### src/rtl/sparsity_scan_ctrl_if.sv
// Bus bundle between the sparsity scan sequencer, the flag RAM and the PE-side consumer.
// The abort input exists only when SPARSITY_SCAN_CTRL_ABORT_EN is defined.
interface sparsity_scan_ctrl_if #(
    parameter int unsigned ADDR_WIDTH = 8,
    parameter int unsigned IDX_WIDTH  = 4,
    parameter int unsigned ACT_LEN    = 16
);
    logic                          mode;
    logic                          start;
    logic [ADDR_WIDTH-1:0]         base_addr;
    logic                          busy;
    logic                          flag_rd_req;
    logic [ADDR_WIDTH-1:0]         flag_rd_addr;
    logic                          flag_rd_data;
    logic [ACT_LEN*IDX_WIDTH-1:0]  idx_array;
    logic [4:0]                    valid_cnt;
    logic [5:0]                    row_cnt;
    logic                          out_valid;
    logic                          out_ready;
`ifdef SPARSITY_SCAN_CTRL_ABORT_EN
    logic                          abort;

    modport master (
        input  mode, start, base_addr, flag_rd_data, out_ready, abort,
        output busy, flag_rd_req, flag_rd_addr, idx_array, valid_cnt, row_cnt, out_valid
    );
    modport slave (
        output mode, start, base_addr, flag_rd_data, out_ready, abort,
        input  busy, flag_rd_req, flag_rd_addr, idx_array, valid_cnt, row_cnt, out_valid
    );
`else
    modport master (
        input  mode, start, base_addr, flag_rd_data, out_ready,
        output busy, flag_rd_req, flag_rd_addr, idx_array, valid_cnt, row_cnt, out_valid
    );
    modport slave (
        output mode, start, base_addr, flag_rd_data, out_ready,
        input  busy, flag_rd_req, flag_rd_addr, idx_array, valid_cnt, row_cnt, out_valid
    );
`endif
endinterface

### src/rtl/sparsity_scan_ctrl.sv
// Burst-reads the 1-bit sparsity flag RAM, compacts nonzero positions and hands the result over
// a valid/ready handshake. Optional abort input enabled by SPARSITY_SCAN_CTRL_ABORT_EN.
module sparsity_scan_ctrl #(
    parameter int unsigned ADDR_WIDTH = 8,
    parameter int unsigned IDX_WIDTH  = 4,
    parameter int unsigned ACT_LEN    = 16,
    parameter int unsigned WEI_LEN    = 9
) (
    input  logic                clk,
    input  logic                reset,
    sparsity_scan_ctrl_if.master bus
);
    localparam int unsigned CntW  = $clog2(ACT_LEN + 1);
    localparam int unsigned SlotW = $clog2(ACT_LEN);
    localparam int unsigned ArrW  = ACT_LEN * IDX_WIDTH;

    localparam logic [1:0] IDLE  = 2'd0;
    localparam logic [1:0] READ  = 2'd1;
    localparam logic [1:0] DRAIN = 2'd2;
    localparam logic [1:0] DONE  = 2'd3;

    logic [1:0]            state_q, state_d;
    logic                  wei_q, wei_d;
    logic [ADDR_WIDTH-1:0] base_q, base_d;
    logic [CntW-1:0]       k_q, k_d;
    logic [CntW-1:0]       p_q, p_d;
    logic                  cap_q, cap_d;
    logic [ArrW-1:0]       idx_q, idx_d;
    logic [4:0]            vcnt_q, vcnt_d;
    logic [5:0]            row_q, row_d;
    logic [CntW-1:0]       last_k;
    logic [SlotW-1:0]      slot;

    assign last_k = wei_q ? CntW'(WEI_LEN - 1) : CntW'(ACT_LEN - 1);
    assign slot   = SlotW'(vcnt_q);

    always_comb begin
        state_d = state_q;
        wei_d   = wei_q;
        base_d  = base_q;
        k_d     = k_q;
        p_d     = p_q;
        idx_d   = idx_q;
        vcnt_d  = vcnt_q;
        row_d   = row_q;
        cap_d   = (state_q == READ);

        case (state_q)
            IDLE: begin
                if (bus.start) begin
                    state_d = READ;
                    wei_d   = bus.mode;
                    base_d  = bus.base_addr;
                    k_d     = '0;
                    p_d     = '0;
                    idx_d   = '0;
                    vcnt_d  = '0;
                    row_d   = '0;
                end
            end
            READ: begin
                k_d = k_q + CntW'(1);
                if (k_q == last_k) state_d = DRAIN;
            end
            DRAIN: state_d = DONE;
            default: begin
                if (bus.out_ready) state_d = IDLE;
            end
        endcase

        // Flag data trails its request by one cycle, so capture runs on the delayed strobe.
        if (cap_q) begin
            p_d = p_q + CntW'(1);
            if (bus.flag_rd_data) begin
                idx_d[slot*IDX_WIDTH +: IDX_WIDTH] = IDX_WIDTH'(p_q);
                vcnt_d = vcnt_q + 5'd1;
                if (wei_q) begin
                    if (p_q < CntW'(3))      row_d[1:0] = row_q[1:0] + 2'd1;
                    else if (p_q < CntW'(6)) row_d[3:2] = row_q[3:2] + 2'd1;
                    else                     row_d[5:4] = row_q[5:4] + 2'd1;
                end
            end
        end

`ifdef SPARSITY_SCAN_CTRL_ABORT_EN
        if (bus.abort && (state_q == READ || state_q == DRAIN)) begin
            state_d = IDLE;
            cap_d   = 1'b0;
            k_d     = '0;
            p_d     = '0;
            idx_d   = '0;
            vcnt_d  = '0;
            row_d   = '0;
        end
`endif
    end

    always_ff @(posedge clk) begin
        if (reset) begin
            state_q <= IDLE;
            wei_q   <= 1'b0;
            base_q  <= '0;
            k_q     <= '0;
            p_q     <= '0;
            cap_q   <= 1'b0;
            idx_q   <= '0;
            vcnt_q  <= '0;
            row_q   <= '0;
        end else begin
            state_q <= state_d;
            wei_q   <= wei_d;
            base_q  <= base_d;
            k_q     <= k_d;
            p_q     <= p_d;
            cap_q   <= cap_d;
            idx_q   <= idx_d;
            vcnt_q  <= vcnt_d;
            row_q   <= row_d;
        end
    end

    assign bus.busy         = (state_q != IDLE);
    assign bus.flag_rd_req  = (state_q == READ);
    assign bus.flag_rd_addr = (state_q == READ) ? base_q + ADDR_WIDTH'(k_q) : '0;
    assign bus.idx_array    = idx_q;
    assign bus.valid_cnt    = vcnt_q;
    assign bus.row_cnt      = row_q;
    assign bus.out_valid    = (state_q == DONE);
endmodule

### src/flat_wrapper.sv
// flat-port wrapper written by rule: the top's interface ports become plain ports
module sparsity_scan_ctrl_flat 
#(
    parameter int unsigned ADDR_WIDTH = 8,
    parameter int unsigned IDX_WIDTH  = 4,
    parameter int unsigned ACT_LEN    = 16,
    parameter int unsigned WEI_LEN    = 9
)
  (clk, reset, bus_mode, bus_start, bus_base_addr, bus_flag_rd_data, bus_out_ready, bus_busy, bus_flag_rd_req, bus_flag_rd_addr, bus_idx_array, bus_valid_cnt, bus_row_cnt, bus_out_valid);
  sparsity_scan_ctrl_if #(.ADDR_WIDTH(ADDR_WIDTH), .IDX_WIDTH(IDX_WIDTH), .ACT_LEN(ACT_LEN)) bus_i ();
  input  logic clk;
  input  logic reset;
  input wire logic [$bits(bus_i.mode)-1:0] bus_mode;
  input wire logic [$bits(bus_i.start)-1:0] bus_start;
  input wire logic [$bits(bus_i.base_addr)-1:0] bus_base_addr;
  input wire logic [$bits(bus_i.flag_rd_data)-1:0] bus_flag_rd_data;
  input wire logic [$bits(bus_i.out_ready)-1:0] bus_out_ready;
  output wire logic [$bits(bus_i.busy)-1:0] bus_busy;
  output wire logic [$bits(bus_i.flag_rd_req)-1:0] bus_flag_rd_req;
  output wire logic [$bits(bus_i.flag_rd_addr)-1:0] bus_flag_rd_addr;
  output wire logic [$bits(bus_i.idx_array)-1:0] bus_idx_array;
  output wire logic [$bits(bus_i.valid_cnt)-1:0] bus_valid_cnt;
  output wire logic [$bits(bus_i.row_cnt)-1:0] bus_row_cnt;
  output wire logic [$bits(bus_i.out_valid)-1:0] bus_out_valid;
  assign bus_i.mode = bus_mode;
  assign bus_i.start = bus_start;
  assign bus_i.base_addr = bus_base_addr;
  assign bus_i.flag_rd_data = bus_flag_rd_data;
  assign bus_i.out_ready = bus_out_ready;
  assign bus_busy = bus_i.busy;
  assign bus_flag_rd_req = bus_i.flag_rd_req;
  assign bus_flag_rd_addr = bus_i.flag_rd_addr;
  assign bus_idx_array = bus_i.idx_array;
  assign bus_valid_cnt = bus_i.valid_cnt;
  assign bus_row_cnt = bus_i.row_cnt;
  assign bus_out_valid = bus_i.out_valid;
  sparsity_scan_ctrl #(.ADDR_WIDTH(ADDR_WIDTH), .IDX_WIDTH(IDX_WIDTH), .ACT_LEN(ACT_LEN), .WEI_LEN(WEI_LEN)) u_core (.clk(clk), .reset(reset), .bus(bus_i));
endmodule
### config.mk
export PLATFORM = ihp-sg13g2
export DESIGN_NAME = sparsity_scan_ctrl_flat
export DESIGN_NICKNAME = d
export VERILOG_FILES = /design/src/rtl/sparsity_scan_ctrl_if.sv /design/src/rtl/sparsity_scan_ctrl.sv /design/src/flat_wrapper.sv
export SDC_FILE = /design/constraint.sdc
export NUM_CORES = 1
export LEC_CHECK = 0
export BUFFER_PORTS_ARGS = -buffer_cell sg13g2_buf_4
export CORE_ASPECT_RATIO = 1.4
export CORE_UTILIZATION = 46
export CTS_CLUSTER_SIZE = 5
export DETAILED_ROUTE_END_ITERATION = 10
export GPL_TIMING_DRIVEN = 1
export HOLD_SLACK_MARGIN = 0.05
export PLACE_DENSITY = 0.72
export SYNTH_ARGS = -nofsm -noshare
export SYNTH_HDL_FRONTEND = slang
export SYNTH_SLANG_ARGS = --single-unit
### constraint.sdc
create_clock -name clk -period 1 [get_ports clk]
set_input_delay 0.1 -clock clk [delete_from_list [all_inputs] [get_ports clk]]
set_output_delay 0.1 -clock clk [all_outputs]
set_load 0.05 [all_outputs]
### ihp-sg13g2_excerpts/config.mk
# From ihp-sg13g2/config.mk (excerpt)
# A value set with ?= is a default, which the design's own settings replace.
export DONT_USE_CELLS += \
sg13g2_lgcp_1 \
sg13g2_sighold \
sg13g2_slgcp_1 \
sg13g2_dfrbp_2
export CORE_MARGIN ?= 17.5
export PLACE_DENSITY ?= 0.65
export MIN_ROUTING_LAYER    ?= Metal2
export MAX_ROUTING_LAYER    ?= Metal5
### ihp-sg13g2_excerpts/tech.lef
# From ihp-sg13g2/lef/sg13g2_tech.lef (excerpt)
LAYER Metal1
  TYPE ROUTING ;
  DIRECTION HORIZONTAL ;
  PITCH 0.42 ;
  WIDTH 0.16 ;
END Metal1
LAYER Metal2
  TYPE ROUTING ;
  DIRECTION VERTICAL ;
  PITCH 0.48 ;
  WIDTH 0.20 ;
END Metal2
LAYER Metal3
  TYPE ROUTING ;
  DIRECTION HORIZONTAL ;
  PITCH 0.42 ;
  WIDTH 0.20 ;
END Metal3
LAYER Metal4
  TYPE ROUTING ;
  DIRECTION VERTICAL ;
  PITCH 0.48 ;
  WIDTH 0.20 ;
END Metal4
LAYER Metal5
  TYPE ROUTING ;
  DIRECTION HORIZONTAL ;
  PITCH 0.42 ;
  WIDTH 0.20 ;
END Metal5
# From ihp-sg13g2/lef/sg13g2_stdcell.lef (excerpt)
SITE CoreSite
  CLASS CORE ;
  SIZE 0.48 BY 3.78 ;
END CoreSite
### ihp-sg13g2_excerpts/setRC.tcl
# From ihp-sg13g2/setRC.tcl (excerpt)
# kohm/um and pF/um, for estimates until the routed wires are extracted.
set_layer_rc -layer Metal2 -resistance 2.53519E-03 -capacitance 1.69121E-04
set_layer_rc -layer Metal3 -resistance 1.54329E-03 -capacitance 1.82832E-04
set_layer_rc -layer Metal4 -resistance 6.31424E-04 -capacitance 1.66454E-04
set_layer_rc -layer Metal5 -resistance 6.84051E-04 -capacitance 8.57431E-05
set_wire_rc -signal -resistance 2.07259E-03 -capacitance 1.73072E-04
set_wire_rc -clock -resistance 2.48603E-03 -capacitance 1.44812E-04
### ihp-sg13g2_excerpts/cells.lib
/* An excerpt, not the whole library; the values are those that the flow read. It holds, for a
   selection of cell families, the type with the most total area after synthesis. Some cells of the
   worst setup path after synthesis are included. Some of that path's arcs have their delay table,
   in full. Everything else is left out. */
/* ihp-sg13g2/lib/sg13g2_stdcell_typ_1p20V_25C.lib */
library (sg13g2_stdcell_typ_1p20V_25C) {
  delay_model : table_lookup;
  capacitive_load_unit (1,pf);
  leakage_power_unit : "1pW";
  time_unit : "1ns";
  voltage_unit : "1V";
  input_threshold_pct_fall : 50;
  input_threshold_pct_rise : 50;
  nom_temperature : 25;
  nom_voltage : 1.2;
  output_threshold_pct_fall : 50;
  output_threshold_pct_rise : 50;
  slew_lower_threshold_pct_fall : 20;
  slew_lower_threshold_pct_rise : 20;
  slew_upper_threshold_pct_fall : 80;
  slew_upper_threshold_pct_rise : 80;
  operating_conditions (sg13g2_stdcell_typ_1p20V_25C) {
    process : 1;
    temperature : 25;
    voltage : 1.2;
  }
  lu_table_template (TIMING_DELAY_7x7ds1) {
    variable_1 : input_net_transition;
    variable_2 : total_output_net_capacitance;
  }
  cell (sg13g2_a21oi_1) {
    area : 9.072;
    cell_leakage_power : 114.477;
    pin (Y) {
      direction : "output";
      function : "!((A1*A2)+B1)";
      max_capacitance : 0.3;
    }
    pin (A1) {
      direction : "input";
      capacitance : 0.00301392;
    }
    pin (A2) {
      direction : "input";
      capacitance : 0.00304949;
    }
    pin (B1) {
      direction : "input";
      capacitance : 0.00287829;
    }
  }
  cell (sg13g2_dfrbpq_1) {
    area : 48.9888;
    cell_leakage_power : 510.516;
    pin (Q) {
      direction : "output";
      function : "IQ";
      max_capacitance : 0.3;
      timing () {
        related_pin : "CLK";
        timing_sense : non_unate;
        timing_type : rising_edge;
        cell_rise (TIMING_DELAY_7x7ds1) {
          index_1 ("0.0186, 0.0966, 0.174, 0.3294, 0.6408, 1.263, 2.5074");
          index_2 ("0.001, 0.0234, 0.039, 0.0648, 0.108, 0.18, 0.3");
          values ( \
            "0.156312, 0.221556, 0.264872, 0.336742, 0.456284, 0.655461, 0.98727", \
            "0.193883, 0.259702, 0.303134, 0.374646, 0.494267, 0.693571, 1.02603", \
            "0.219552, 0.28525, 0.328671, 0.400172, 0.519756, 0.718981, 1.05283", \
            "0.258003, 0.323679, 0.367198, 0.438686, 0.558207, 0.75734, 1.0894", \
            "0.313349, 0.378983, 0.422406, 0.494019, 0.613563, 0.812697, 1.14462", \
            "0.389671, 0.455303, 0.498808, 0.570266, 0.689911, 0.889149, 1.22102", \
            "0.492522, 0.55849, 0.601935, 0.673454, 0.793027, 0.992345, 1.32417" \
          );
        }
      }
    }
    pin (CLK) {
      direction : "input";
      capacitance : 0.00276968;
    }
    pin (D) {
      direction : "input";
      capacitance : 0.00141962;
    }
    pin (RESET_B) {
      direction : "input";
      capacitance : 0.00508666;
    }
    ff (IQ,IQN) {
      clear : "RESET_B'";
      clocked_on : "CLK";
      next_state : "D";
    }
  }
  cell (sg13g2_nand2_1) {
    area : 7.2576;
    cell_leakage_power : 81.2456;
    pin (Y) {
      direction : "output";
      function : "!(A*B)";
      max_capacitance : 0.3;
    }
    pin (A) {
      direction : "input";
      capacitance : 0.00288593;
    }
    pin (B) {
      direction : "input";
      capacitance : 0.00297812;
    }
  }
  cell (sg13g2_nor2_1) {
    area : 7.2576;
    pin (Y) {
      direction : "output";
      function : "!(A+B)";
      max_capacitance : 0.3;
      timing () {
        related_pin : "B";
        timing_sense : negative_unate;
        timing_type : combinational;
        cell_rise (TIMING_DELAY_7x7ds1) {
          index_1 ("0.0186, 0.0966, 0.174, 0.3294, 0.6408, 1.263, 2.5074");
          index_2 ("0.001, 0.0234, 0.039, 0.0648, 0.108, 0.18, 0.3");
          values ( \
            "0.0354437, 0.167884, 0.257977, 0.406183, 0.654438, 1.06774, 1.75696", \
            "0.0583183, 0.203188, 0.293381, 0.442158, 0.690831, 1.10461, 1.79402", \
            "0.0706742, 0.236449, 0.327929, 0.476635, 0.725244, 1.14, 1.82824", \
            "0.0875366, 0.294866, 0.395804, 0.54924, 0.798443, 1.21217, 1.90141", \
            "0.110238, 0.382659, 0.507416, 0.682432, 0.944948, 1.36212, 2.05097", \
            "0.139966, 0.503209, 0.664244, 0.885028, 1.19355, 1.64636, 2.34522", \
            "0.178398, 0.659607, 0.878351, 1.16965, 1.5666, 2.11326, 2.89652" \
          );
        }
      }
    }
    pin (A) {
      direction : "input";
      capacitance : 0.00304068;
    }
    pin (B) {
      direction : "input";
      capacitance : 0.00291906;
    }
  }
  cell (sg13g2_o21ai_1) {
    area : 9.072;
    pin (Y) {
      direction : "output";
      function : "!((A1+A2)*B1)";
      max_capacitance : 0.3;
      timing () {
        related_pin : "A1";
        timing_sense : negative_unate;
        timing_type : combinational;
        cell_rise (TIMING_DELAY_7x7ds1) {
          index_1 ("0.0186, 0.0966, 0.174, 0.3294, 0.6408, 1.263, 2.5074");
          index_2 ("0.001, 0.0234, 0.039, 0.0648, 0.108, 0.18, 0.3");
          values ( \
            "0.0668415, 0.223627, 0.330984, 0.508018, 0.804765, 1.29807, 2.12143", \
            "0.0953483, 0.256032, 0.363672, 0.540956, 0.837477, 1.33134, 2.15476", \
            "0.113884, 0.283765, 0.391799, 0.569293, 0.86581, 1.36012, 2.18272", \
            "0.14018, 0.334521, 0.447091, 0.626565, 0.923634, 1.41808, 2.24234", \
            "0.177062, 0.419033, 0.545726, 0.737104, 1.04045, 1.5361, 2.35958", \
            "0.230108, 0.545586, 0.69841, 0.92049, 1.25197, 1.76604, 2.59242", \
            "0.311662, 0.729801, 0.929623, 1.20332, 1.59581, 2.17108, 3.04503" \
          );
        }
      }
    }
    pin (A1) {
      direction : "input";
      capacitance : 0.00337155;
    }
    pin (A2) {
      direction : "input";
      capacitance : 0.0033406;
    }
    pin (B1) {
      direction : "input";
      capacitance : 0.00320963;
    }
  }
}
-- Word-level counts from Yosys, hierarchy flattened
Cells that the tools add are included.
- output and inout port bits: 86
- word-level logic and storage cells: 65
- input bits: 14
- register bits after elaboration: 97
- order comparisons: 2
- shift operators: 2
- add/subtract/negate cells: 8
- equality and inequality tests: 6
- reduce and logical (&&, ||, !) cells: 10
- multiplexer cells: 28
- operator list (operator ; count):
    2-to-1 mux 64 bit ; 4
    bitwise mux 64 bit ; 1
    variable shift 4 x 34 -> 64 bit, first input constant ; 1
    variable part select 4 x 34 -> 64 bit ; 1
    2-to-1 mux 5 bit ; 7
    negator 6 -> 34 bit ; 1
    2-to-1 mux 6 bit ; 5
    adder 5 x 1 -> 5 bit, second input constant ; 3
    2-to-1 mux 2 bit ; 6
    case mux 5 bit (2 select lines) ; 1
    adder 8 x 5 -> 8 bit ; 1
    2-to-1 mux 8 bit ; 1
    nonzero test 2 bit ; 4
    adder 2 x 1 -> 2 bit, second input constant ; 3
    case mux 2 bit (3 select lines) ; 1
    AND reduction 2 bit ; 3
    == test 5 bit ; 1
    < comparator 5 x 2 -> 1 bit, second input constant ; 1
    < comparator 5 x 3 -> 1 bit, second input constant ; 1
    == test 2 bit, second input constant ; 2
    2-to-1 mux 4 bit ; 1
    != test 2 bit, second input constant ; 2
    nonzero test 4 bit ; 1
    2-to-1 mux 3 bit ; 1
    3 further kinds ; 3

-- Longest topological paths before layout
- word-level depth: 7
- mapped depth: 9
- gate-level depth less buffers: 7

-- Worst setup path before layout
Ideal clock, no wire load.
- path type: flip-flop to output port
- start point: register u_core.k_q[0]
- end point: output bus_flag_rd_addr[5]
- buffers on the path: 1
- setup slack: -0.239 ns
- stages on the path, launching flop included: 8
- arrival time: 1.139 ns
- data required time: 0.900 ns
- cells stage by stage: dfrbpq_1 > buf_16 > a22oi_1 > nor3_2 > nor3_1 > o21ai_1 > xnor2_1 > nor2_1
- longest elaborated chain between the ends: 2
- RTL lines (element ; line ; RTL):
    start, declared ; sparsity_scan_ctrl.sv:25 ; logic [CntW-1:0] k_q, k_d;
    start signal, assigned ; sparsity_scan_ctrl.sv:113 ; k_q <= k_d;
    adder 8 x 5 -> 8 bit ; sparsity_scan_ctrl.sv:124 ; assign bus.flag_rd_addr = (state_q == READ) ? base_q + ADDR_WIDTH'(k_q) : '0;
    2-to-1 mux 8 bit ; sparsity_scan_ctrl.sv:124 ;
    end, declared ; flat_wrapper.sv:20 ; output wire logic [$bits(bus_i.flag_rd_addr)-1:0] bus_flag_rd_addr;
Every way passes these cells.

-- Worst setup path after layout
Ends and elaborated chain as after synthesis.

-- The excerpt's cells in the synthesized netlist
- cells by type (cell type ; count ; area (um^2)):
    dfrbpq_1 ; 97 ; 4751.9
    a21oi_1 ; 78 ; 707.6
    nand2_1 ; 90 ; 653.2
    nor2_1 ; 55 ; 399.2
    o21ai_1 ; 22 ; 199.6
    other types (30) ; 214 ; 2196.4
    all cells ; 556 ; 8907.8

-- Slew, load and delay along the worst setup path after synthesis
Ideal clock, no wire load.
- path type: flip-flop to output port
- launch clock arrival: 0.0000 ns
- arc by arc (cell type ; pins ; transitions ; input slew (ns) ; fanout ; load capacitance (pF) ; cell delay (ns)):
    dfrbpq_1 ; CLK->Q ; rise->rise ; 0.0000 ; 1 ; 0.0173 ; 0.1948
    buf_16 ; A->X ; rise->rise ; 0.0798 ; 10 ; 0.0325 ; 0.0919
    a22oi_1 ; A2->Y ; rise->fall ; 0.0249 ; 3 ; 0.0118 ; 0.0967
    nor3_2 ; B->Y ; fall->rise ; 0.0983 ; 2 ; 0.0060 ; 0.1123
    nor3_1 ; C->Y ; rise->fall ; 0.0811 ; 1 ; 0.0033 ; 0.0496
    o21ai_1 ; A1->Y ; fall->rise ; 0.0318 ; 4 ; 0.0144 ; 0.1660
    xnor2_1 ; B->Y ; rise->fall ; 0.1775 ; 1 ; 0.0028 ; 0.0938
    nor2_1 ; B->Y ; fall->rise ; 0.0464 ; 1 ; 0.0500 ; 0.3339
- arrival time: 1.1390 ns
- data required time: 0.9000 ns
- setup slack: -0.2390 ns

==> results.txt <==
----------------------------------------------------
[Timing]
  Achievable frequency ... 0.650 GHz
  Final period utilization ... 154%
  Final Slew Violations ... 0
  Minimum clock period ... 1540 ps
  Setup ws final ... -539 ps
  Final setup violation count ... 60
  Pins over their fanout limit ... 1
  Worst clock skew ... 5.29 ps
  Actual transition at the worst max-transition pin ... 210 ps
  Headroom to the max-slew limit ... 91.6%
  Post-route setup TNS ... -4740 ps
  Unrepaired setup endpoints after global routing ... true
  Final hold violation count ... 0

[Detailed routing]
  Detail-routed via count per cell ... 5.55
  Amount of wire on Metal4 after detailed routing ... 908 um
  DR DRC count ... 0
  Avg WL per Cell ... 25.0 um
  Length of routed wiring on Metal2 ... 12900 um
  Metal3 layer wire length in the routed design ... 8300 um
  Starting DRC count in detailed routing ... 300
  Router iterations before antenna repair ... 4
  Routed Wire Length ... 22200 um
  Antenna-violating nets left ... 0
  Number of vias after detailed routing ... 4919

[Logic synthesis]
  Netlist area before placement ... 0.00891 mm^2
  Xor and xnor fraction of the mapped netlist area ... 1.79%
  Register bit count reported by yosys ... 97
  Per-instance average area after synthesis ... 16.0 um^2
  Dominant combinational cell family by area after synthesis ... simple AND/OR/NAND/NOR gates
  Synth top area cells ... sg13g2_dfrbpq_1 (53%), sg13g2_a21oi_1 (7.9%), sg13g2_nand2_1 (7.3%), sg13g2_nand3_1 (5.0%), sg13g2_nor2_1 (4.5%)
  Synthesized-area fraction occupied by ao, oa, aoi and oai cells ... 13.9%
  Top cell type's share of synthesized area ... 53.3%
  Post-synthesis cell count ... 556
  Most used flip-flop cell after synthesis ... sg13g2_dfrbpq_1
  Simple-gate area share of the yosys netlist ... 24.7%
  Part of the Yosys area used for sequential elements ... 53.3%
  YS warnings ... 1
  Largest area contributor in the synthesized netlist ... sg13g2_dfrbpq_1
  Distinct cell type count after synthesis ... 35
  Most instantiated library cell after synthesis ... sg13g2_dfrbpq_1
  Portion of netlist area occupied by mux cells ... 0.204%
  Most instantiated cells after synthesis ... sg13g2_dfrbpq_1 (97), sg13g2_nand2_1 (90), sg13g2_a21oi_1 (78), sg13g2_nor2_1 (55), sg13g2_nand3_1 (49)

[Critical path]
  Critical Path Fanout Max ... 3
  Required time of the worst setup path ... 900 ps
  Number of buffers and inverters on the critical path ... 2
  Cell with the most instances on the worst path ... sg13g2_nor3_2
  Nature of the critical path endpoint ... output port
  Critical path class ... flip-flop to output port
  Crit path max-delay cell type ... sg13g2_dfrbpq_2
  Family with the most delay on the worst path ... compound AO/OA/AOI/OAI gates
  Worst EP arrival ... 1440 ps
  Worst-path cell chain ... a22oi_1, nor3_2, nor3_2, o21ai_1, buf_2, xnor2_1, nor2_2, buf_8
  Kind of launch point of the worst setup path ... flip-flop
  Delay of the slowest cell on the worst path ... 190 ps

[Floorplanning]
  Area of the core region ... 0.0190 mm^2
  Total I/O pin count ... 100
  Tapcells ... 0
  Die area ... 0.0305 mm^2
  Starting density of the core ... 46.8%
  Vertical extent of the die ... 200 um
  Width of the chip ... 153 um
  Site Rows ... 43

[CTS]
  Clock tree from TritonCTS ... built
  CTS sink cnt ... 97
  Cts bufs inserted ... 17
  Clock latency on the worst-skew pair ... 300 ps
  H-Tree Level Count ... 4
  Library cell used as clock root buffer ... sg13g2_buf_8
  Maximum clock path buffer count ... 2
  Clock-pin transition on the worst setup and hold timing paths ... 30 ps

[Placement]
  DP Worst Slack ... -172 ps
  Weighted congestion reported at the end of routability-driven placement ... 0.518
  Count of buffers inserted at the top-level ports ... 99
  Final HPWL DP ... 15900 um

[Power and ir drop]
  Power Total ... 0.00963 W
  Leakage component of the power ... 449 nW
  Maximum ir drop on the vdd rail ... 11.2 mV
  Total power per unit cell area ... 688 mW/mm^2

[Final layout]
  # nets final ... 888
  Layout-stage area growth over the synthesis result ... 57.1%
  Antenna fix cells ... 0
  Final-layout fill cell count ... 809
  Ratio of cells with drive above 1 in the final layout ... 37.4%

[Global route]
  Maximum number of pins on one net before global-route repair ... 17
  First-pass GRT wire length ... 31900 um
  Initial antenna violation count ... 0
  GRT Overall Usage ... 9.25%
  Remaining global-route overflow ... 0
  Via count of the first global-routing pass ... 4673

[Min path]
  Hold Crit Class ... input port to flip-flop

[Status]
  Run status ... complete, but fails checks
  Failing checks ... fanout limit, setup timing

[Run]
  Max-cap violations ... 0

----------------------------------------------------
==> per-stage QoR <==
step                      area [um^2]  instances  hold slack [ps]  utilization [%]
after global placement          11500        813              275             60.6
after detailed placement        11500        813              278             60.6
final                           14000        887              174             73.5
after floorplan                  9730        652              206                -
after CTS                       13100        874             52.1             68.6
after global routing            14000        887              167             73.5
==> report_power, final <==
group          switching [W]  total [W]  internal, W
Combinational       0.000353   0.000674     0.000321
Clock                0.00120    0.00364      0.00244
Sequential         0.0000187    0.00531      0.00530
Total                0.00158    0.00963      0.00805
==> cells in the final DEF, fill, tap and decap left out, drive strengths merged <==
| master | Yosys | layout |
|---|---|---|
| or2 | 2 | 2 |
| a22oi | 23 | 23 |
| inv | 11 | 26 |
| xor2 | 2 | 2 |
| o21ai | 22 | 22 |
| nor4 | 1 | 1 |
| nand2b | 5 | 5 |
| nor2 | 59 | 59 |
| and2 | 17 | 17 |
| mux2 | 1 | 1 |
| nor2b | 5 | 5 |
| a21o | 4 | 4 |
| dlygate4sd3 | 0 | 12 |
| and3 | 7 | 7 |
| buf | 46 | 254 |
| nand2 | 91 | 91 |
| a21oi | 79 | 79 |
| and4 | 2 | 2 |
| nand4 | 2 | 2 |
| tiehi | 1 | 97 |
| xnor2 | 9 | 9 |
| nor3 | 13 | 13 |
| a221oi | 1 | 1 |
| or3 | 1 | 1 |
| dfrbpq | 97 | 97 |
| nand3 | 49 | 49 |
| nand3b | 6 | 6 |
==> state kept, by name, summed over array words and instances (netlist names), 2 cells and up <==
| register | cells |
|---|---|
| u_core.p_q | 5 |
| u_core.state_q | 2 |
| u_core.bus.idx_array | 64 |
| u_core.bus.row_cnt | 6 |
| u_core.bus.valid_cnt | 5 |
| u_core.k_q | 5 |
| u_core.base_q | 8 |
==> final cells by class <==
type                       count  area (um^2)  area share [%]
clock buffer                  17          749            5.35
clock inverter                15         81.6           0.583
inverter                      11         81.6           0.583
multi-input combinational    401         4130            29.5
sequential                    97         4780            34.1
tie                           97          704            5.03
timing repair buffer         249         3470            24.8
==> metal layers <==
| metal | share of wire [%] | GRT usage (%) | up-vias |
|---|---|---|---|
| Metal2 | 58 | 26.5 | 2242 |
| Metal4 | 4.1 | 0 | 3 |
| Metal3 | 37 | 12.5 | 150 |
| Metal1 | - | - | 2524 |
| Metal5 | 0.063 | 0 | - |
==> what timing repair did <==
item                                    4_1_cts  5_1_grt
hold buffers                                 11        1
gates resized for setup                      71      143
pin swaps                                    23      120
cloned                                        0        0
endpoints found under the hold margin        11        2
endpoints found under the setup margin       89      103
setup buffers                                19       21
==> path summary, 6_finish.rpt <==
path / start / to / slack (ps) / depth (start not counted)
worst min-delay path: bus_flag_rd_data / u_core.bus.row_cnt[5] / 170 / 4
worst max-delay path: u_core.k_q[0] / bus_flag_rd_addr[5] / -540 / 8
worst max register to register: u_core.bus.valid_cnt[0] / u_core.bus.idx_array[30] / -90 / 6
worst min register to register: u_core.bus.idx_array[42] / u_core.bus.idx_array[42] / 290 / 2
==> cell families after synthesis <==
kind of cell | Yosys count
buf+inv | 57
xor+xnor | 11
other cells | 1
compound gates | 129
flops | 97
mux | 1
simple gates | 260
==> tightest hold or removal path, stage by stage <==
cell           delay (ps)
sg13g2_buf_4           70
sg13g2_buf_1           70
sg13g2_and4_1         150
sg13g2_nor3_1          40
No activity file was read; power rests on OpenSTA's default activity.
